**src/rtl/uart_rx_sampler.sv**
```systemverilog
// ---------------------------------------------------------------------------
// uart_rx_sampler
//
// UART receiver using 16x oversampling. The line is synchronised, a start bit
// is found on a falling edge, and each bit is decided by a 2-of-3 majority
// vote over ticks 7, 8 and 9. Frames are 7 or 8 data bits, LSB first, with
// optional odd/even parity and one stop bit. A received byte is offered to
// the consumer through rx_dout/rx_ready. Parity, framing and overflow errors
// are reported on sticky flags.
//
// Ports
//   clk           system clock, rising edge
//   reset         synchronous, active-high reset
//   baud_en       one-clk 16x oversample tick
//   rx            asynchronous serial line, idle high
//   bit8          1: 8 data bits, 0: 7 data bits (latched at start bit)
//   parity_en     parity bit present (latched at start bit)
//   odd_n_even    1: odd parity, 0: even parity (latched at start bit)
//   read_rx_byte  one-clk pulse, consumer takes rx_dout
//   clear_err     one-clk pulse, clears the sticky error flags
//   rx_dout       received byte (bit 7 is 0 in 7-bit mode)
//   rx_ready      rx_dout holds an unread byte
//   parity_err    sticky parity error
//   framing_err   sticky framing error (stop bit sampled as 0)
//   overflow      sticky overflow (byte dropped, previous one unread)
// ---------------------------------------------------------------------------
module uart_rx_sampler #(
    parameter int OVERSAMPLE = 16
) (
    input  logic       clk,
    input  logic       reset,
    input  logic       baud_en,
    input  logic       rx,
    input  logic       bit8,
    input  logic       parity_en,
    input  logic       odd_n_even,
    input  logic       read_rx_byte,
    input  logic       clear_err,
    output logic [7:0] rx_dout,
    output logic       rx_ready,
    output logic       parity_err,
    output logic       framing_err,
    output logic       overflow
);

    localparam logic [3:0] CNT_LAST = 4'(OVERSAMPLE - 1);
    localparam logic [3:0] CNT_MID  = 4'(OVERSAMPLE / 2 + 1);
    localparam logic [3:0] CNT_S0   = CNT_MID - 4'd2;
    localparam logic [3:0] CNT_S1   = CNT_MID - 4'd1;

    typedef enum logic [2:0] {
        RX_IDLE,
        RX_START,
        RX_DATA,
        RX_PARITY,
        RX_STOP
    } rx_state_t;

    rx_state_t  r_state;
    rx_state_t  w_state_next;

    logic       r_rx_meta;
    logic       r_rx_s;
    logic       r_rx_prev;
    logic [3:0] r_cnt;
    logic       r_samp_a;
    logic       r_samp_b;
    logic [7:0] r_shift;
    logic [2:0] r_bit_idx;
    logic       r_par;
    logic       r_bit8;
    logic       r_par_en;
    logic       r_odd;

    logic [7:0] r_rx_dout;
    logic       r_rx_ready;
    logic       r_parity_err;
    logic       r_framing_err;
    logic       r_overflow;

    logic       w_fall;
    logic       w_tick_mid;
    logic       w_tick_end;
    logic       w_bit;
    logic       w_last_bit;
    logic       w_xfer;
    logic       w_par_set;
    logic       w_frm_set;
    logic       w_drop;
    logic [7:0] w_rx_byte;

    // Two-flop synchroniser plus a delayed copy for edge detection. All reset
    // to 1 so a line held idle never looks like a start bit after reset.
    // NOTE: flops use non-blocking assignments so every register samples pre-edge values.
    always_ff @(posedge clk) begin
        if (reset) begin
            r_rx_meta <= 1'b1;
            r_rx_s    <= 1'b1;
            r_rx_prev <= 1'b1;
        end else begin
            r_rx_meta <= rx;
            r_rx_s    <= r_rx_meta;
            r_rx_prev <= r_rx_s;
        end
    end

    // A held-low line (break) produces no new falling edge, so the receiver
    // cannot re-arm until rx_s has returned to 1.
    assign w_fall     = r_rx_prev & ~r_rx_s;
    assign w_tick_mid = baud_en && (r_cnt == CNT_MID);
    assign w_tick_end = baud_en && (r_cnt == CNT_LAST);
    // Majority of the samples at ticks 7, 8 and the live value at tick 9.
    assign w_bit      = (r_samp_a & r_samp_b) | (r_samp_a & r_rx_s) | (r_samp_b & r_rx_s);
    assign w_last_bit = (r_bit_idx == (r_bit8 ? 3'd7 : 3'd6));
    // In 7-bit mode the byte has only been shifted seven places.
    assign w_rx_byte  = r_bit8 ? r_shift : {1'b0, r_shift[7:1]};
    assign w_drop     = w_xfer && r_rx_ready && !read_rx_byte;

    always_ff @(posedge clk) begin
        if (reset) r_state <= RX_IDLE;
        else       r_state <= w_state_next;
    end

    // NOTE: every output of this block gets a default first, so no path infers a latch.
    always_comb begin
        w_state_next = r_state;
        w_xfer       = 1'b0;
        w_par_set    = 1'b0;
        w_frm_set    = 1'b0;
        unique case (r_state)
            RX_IDLE: begin
                if (w_fall) w_state_next = RX_START;
            end
            RX_START: begin
                if (w_tick_mid && w_bit) w_state_next = RX_IDLE;
                else if (w_tick_end)     w_state_next = RX_DATA;
            end
            RX_DATA: begin
                if (w_tick_end && w_last_bit)
                    w_state_next = r_par_en ? RX_PARITY : RX_STOP;
            end
            RX_PARITY: begin
                if (w_tick_mid && (w_bit != (r_odd ^ r_par))) w_par_set = 1'b1;
                if (w_tick_end) w_state_next = RX_STOP;
            end
            RX_STOP: begin
                // Decided half a bit early so the next start edge is not missed.
                if (w_tick_mid) begin
                    w_xfer       = 1'b1;
                    w_frm_set    = ~w_bit;
                    w_state_next = RX_IDLE;
                end
            end
            default: w_state_next = RX_IDLE;
        endcase
    end

    // Tick counter, samples, shift register and per-frame configuration.
    always_ff @(posedge clk) begin
        if (reset) begin
            r_cnt     <= '0;
            r_samp_a  <= 1'b1;
            r_samp_b  <= 1'b1;
            r_shift   <= '0;
            r_bit_idx <= '0;
            r_par     <= 1'b0;
            r_bit8    <= 1'b0;
            r_par_en  <= 1'b0;
            r_odd     <= 1'b0;
        end else if (r_state == RX_IDLE && w_fall) begin
            r_cnt     <= '0;
            r_shift   <= '0;
            r_bit_idx <= '0;
            r_par     <= 1'b0;
            r_bit8    <= bit8;
            r_par_en  <= parity_en;
            r_odd     <= odd_n_even;
        end else if (baud_en) begin
            r_cnt <= r_cnt + 4'd1;
            if (r_cnt == CNT_S0) r_samp_a <= r_rx_s;
            if (r_cnt == CNT_S1) r_samp_b <= r_rx_s;
            if (r_state == RX_DATA && r_cnt == CNT_MID) begin
                r_shift <= {w_bit, r_shift[7:1]};
                r_par   <= r_par ^ w_bit;
            end
            if (r_state == RX_DATA && r_cnt == CNT_LAST) r_bit_idx <= r_bit_idx + 3'd1;
        end
    end

    // Consumer handshake and sticky flags. A set later in the block overrides
    // an earlier clear, so a new error wins over a coinciding clear_err.
    always_ff @(posedge clk) begin
        if (reset) begin
            r_rx_dout     <= '0;
            r_rx_ready    <= 1'b0;
            r_parity_err  <= 1'b0;
            r_framing_err <= 1'b0;
            r_overflow    <= 1'b0;
        end else begin
            if (w_xfer) begin
                if (!w_drop) begin
                    r_rx_dout  <= w_rx_byte;
                    r_rx_ready <= 1'b1;
                end
            end else if (read_rx_byte) begin
                r_rx_ready <= 1'b0;
            end
            if (clear_err) begin
                r_parity_err  <= 1'b0;
                r_framing_err <= 1'b0;
                r_overflow    <= 1'b0;
            end
            if (w_par_set) r_parity_err  <= 1'b1;
            if (w_frm_set) r_framing_err <= 1'b1;
            if (w_drop)    r_overflow    <= 1'b1;
        end
    end

    assign rx_dout     = r_rx_dout;
    assign rx_ready    = r_rx_ready;
    assign parity_err  = r_parity_err;
    assign framing_err = r_framing_err;
    assign overflow    = r_overflow;

endmodule

```
**config.mk**
```make
export PLATFORM = ihp-sg13g2
export DESIGN_NAME = uart_rx_sampler
export DESIGN_NICKNAME = d
export VERILOG_FILES = /design/src/rtl/uart_rx_sampler.sv
export SDC_FILE = /design/constraint.sdc
export NUM_CORES = 1
export LEC_CHECK = 0
export BUFFER_PORTS_ARGS = -buffer_cell sg13g2_buf_2
export CAP_MARGIN = 20
export CORE_ASPECT_RATIO = 1.25
export CORE_MARGIN = 20
export CORE_UTILIZATION = 55
export CTS_CLUSTER_SIZE = 8
export DETAILED_ROUTE_END_ITERATION = 10
export PLACE_DENSITY = 0.78
export SETUP_SLACK_MARGIN = 0.5
export SLEW_MARGIN = 20
export SYNTH_ARGS = -nofsm -noshare
export SYNTH_HDL_FRONTEND = slang
export SYNTH_SLANG_ARGS = --single-unit
export TNS_END_PERCENT = 50
```
**constraint.sdc**
```tcl
create_clock -name clk -period 3.05 [get_ports clk]
set_input_delay 0.305 -clock clk [delete_from_list [all_inputs] [get_ports clk]]
set_output_delay 0.305 -clock clk [all_outputs]
set_load 0.02 [all_outputs]
```
==> flow_metrics.env <==
export IMPL_criticalPathCategory="reg2reg"
export IMPL_outcome="finished clean"
export IMPL_finalMaxSlewViolations=0
export IMPL_reg2reg_from="r_cnt[0]"
export IMPL_drtAntennaViolNets=0
export IMPL_yosys_area_top_type_share_pct=54.9
export IMPL_rows=22
export IMPL_clk_pin_slew_ps=40
export IMPL_synth_most_common_cell="dfrbpq_1"
export IMPL_clock_path_buffers=2
export IMPL_ys_types=29
export IMPL_die_area_um2=14300
export IMPL_dpl_hpwl_mm=4.07
export IMPL_startpoint_type="register"
export IMPL_arrival_ps=1360
export IMPL_clock_sinks=39
export IMPL_maxCapViolations=0
export IMPL_hold_viol=0
export IMPL_ys_top_cells_by_count="dfrbpq_1, nor2_1, nand2_1"
export IMPL_ys_ff_latch=39
export IMPL_yosysSeqAreaShare_pct=54.9
export IMPL_p_per_area_nw_per_um2=234
export IMPL_drc=0
export IMPL_hold_path_class="in2reg"
export IMPL_r2r_end="rx_dout[7]"
export IMPL_ys_warnings_count=1
export IMPL_syn_to_final_growth_pct=16.4
export IMPL_n_antenna_cell=0
export IMPL_fmax_ghz=0.788
export IMPL_grt_max_degree=9
export IMPL_grt_antenna_before_repair=0
export IMPL_cts_repair_resized=0
export IMPL_avgRoutedWirePerCell_um=19.0
export IMPL_required_ps=3140
export IMPL_finalWeightedCongestion=0.484
export IMPL_place_port_buffers=20
export IMPL_drv_fanout=0
export IMPL_maxSlewHeadroom_pct=85.2
export IMPL_start_util_pct=59.3
export IMPL_r2r_slack_ps=1780
export IMPL_vdd_drop_max_mv=1.41
export IMPL_crit_start="r_cnt[0]"
export IMPL_leakagePower_nw=132
export IMPL_endpoint="rx_dout[7]"
export IMPL_htreeDepth=3
export IMPL_taps=0
export IMPL_via_count=1466
export IMPL_netlist_instances=202
export IMPL_drtIter0Drc=60
export IMPL_synth_area_leaders="dfrbpq_1, nor2_1, a21oi_1"
export IMPL_worst_pin_slew_ps=371
export IMPL_period_minus_slack_ps=1270
export IMPL_crit_fanout=8
export IMPL_vias_per_cell=5.41
export IMPL_root_buffer="buf_4"
export IMPL_fin_ws_ps=1780
export IMPL_yosysTopAreaCell="dfrbpq_1"
export IMPL_end_kind="register"
export IMPL_worstRegToRegCells=5
export IMPL_grt_setup_unrepaired="no"
export IMPL_fin_tns_setup_ps=0
export IMPL_clock_latency_ps=220
export IMPL_fin_crit_sh_pct=41.6
export IMPL_cts_buffers=9
export IMPL_die_h_um=129
export IMPL_pin_count=21
export IMPL_post_route_cells_drive_above_1_share_pct=12.5
export IMPL_syn_area_um2=3480
export IMPL_grt_pass1_vias=1480
export IMPL_nets=281
export IMPL_die_w_um=111
export IMPL_ys_flop_type="dfrbpq_1"
export IMPL_grt_overflow_total=0
export IMPL_finalSetupViolations=0
export IMPL_pre_cts_slack_ps=1650
export IMPL_grt_pass1_wl_mm=8.47
export IMPL_cts_tree="built"
export IMPL_core_area_um2=5870
export IMPL_totalWireLength_mm=5.14
export IMPL_track_usage_pct=5.38
export IMPL_first_pass_iters=4
export IMPL_post_synth_cell_area_avg_um2=17.2
export IMPL_hold_buffers=0
export IMPL_cts_setup_buffers=0
export IMPL_finClkSkew_ps=2.90
metrics by stage:
step | utilization, % | hold WS (ps) | instance area, um^2 | std cells | total power, mW
2_1_floorplan | - | 266 | 3760 | 240 | 0.732
3_3_place_gp | 66.7 | 270 | 3920 | 261 | 0.740
3_5_place_dp | 66.7 | 275 | 3920 | 261 | 0.741
4_1_cts | 69.0 | 247 | 4050 | 271 | 0.957
5_1_grt | 69.0 | 252 | 4050 | 271 | 0.978
6_report | 69.0 | 255 | 4050 | 271 | 0.950
layout by cell type (no fill, tap or decap), drive strengths merged:
cell	instances
a21oi	21
a21o	4
dfrbpq	39
buf	37
nor3	11
and3	2
nor2	29
mux2	7
o21ai	7
xnor2	4
xor2	6
nand3	6
or3	2
nand2b	10
or4	1
nor2b	3
tiehi	39
or2	6
nand4	2
nor4	3
nand2	27
inv	5
area by class of cell:
cell class / count / area, um^2
clock buffers: 9 / 131
clock inverters: 1 / 5.44
fillers: 280 / 1820
inverters: 4 / 21.8
multi-input cells: 151 / 1460
flip-flops and latches: 39 / 1910
tie cells: 39 / 283
repair buffers: 28 / 240
registers in the layout (all words and copies together) (netlist names):
name / flops
r_par: 1
overflow: 1
r_state: 3
r_bit_idx: 3
r_cnt: 4
r_rx_meta: 1
r_rx_prev: 1
r_odd: 1
r_samp_a: 1
rx_dout: 8
rx_ready: 1
r_samp_b: 1
r_rx_s: 1
parity_err: 1
r_shift: 8
r_bit8: 1
framing_err: 1
r_par_en: 1
report_power, final:
part	switching [mW]	internal (mW)
Sequential	0.00506	0.692
Combinational	0.0232	0.0139
Clock	0.107	0.109
kinds of logic (layout without fill, tap and decap cells):
logic type / Yosys count / after routing / share of synthesized area, %
and+or+nand+nor: 102 / 102 / 25.4
DFF: 39 / 39 / 54.9
AOI/OAI and AO/OA: 32 / 32 / 8.75
buffers and inverters: 11 / 42 / 2.97
xor gates and xnor gates: 10 / 10 / 4.17
muxes: 7 / 7 / 3.65
other: 1 / 39 / 0.208
how the worst min path moves through the flow:
stage | startpoint | endpoint | depth (start not counted)
after detailed placement | r_rx_meta | r_rx_s | 1
after floorplan | r_rx_meta | r_rx_s | 1
after CTS | bit8 | r_bit8 | 3
after global routing | parity_en | r_par_en | 3
final | bit8 | r_bit8 | 3
after global placement | r_rx_meta | r_rx_s | 1
critical path, stage by stage, from the launching register on:
cell and delay [ps]:
dfrbpq_1 230, nand3_1 210, or4_1 310, nor2_2 170, nand3_1 120, a21oi_1 100
per-layer routing:
layer	share of wire, %	wire (um)	GRT usage [%]	vias up
Metal5	0	0	0	-
Metal4	0.95	49	0	0
Metal3	44	2280	8.18	9
Metal2	55	2820	14.2	649
Metal1	-	-	-	808
(Power assumes the default switching activity.)
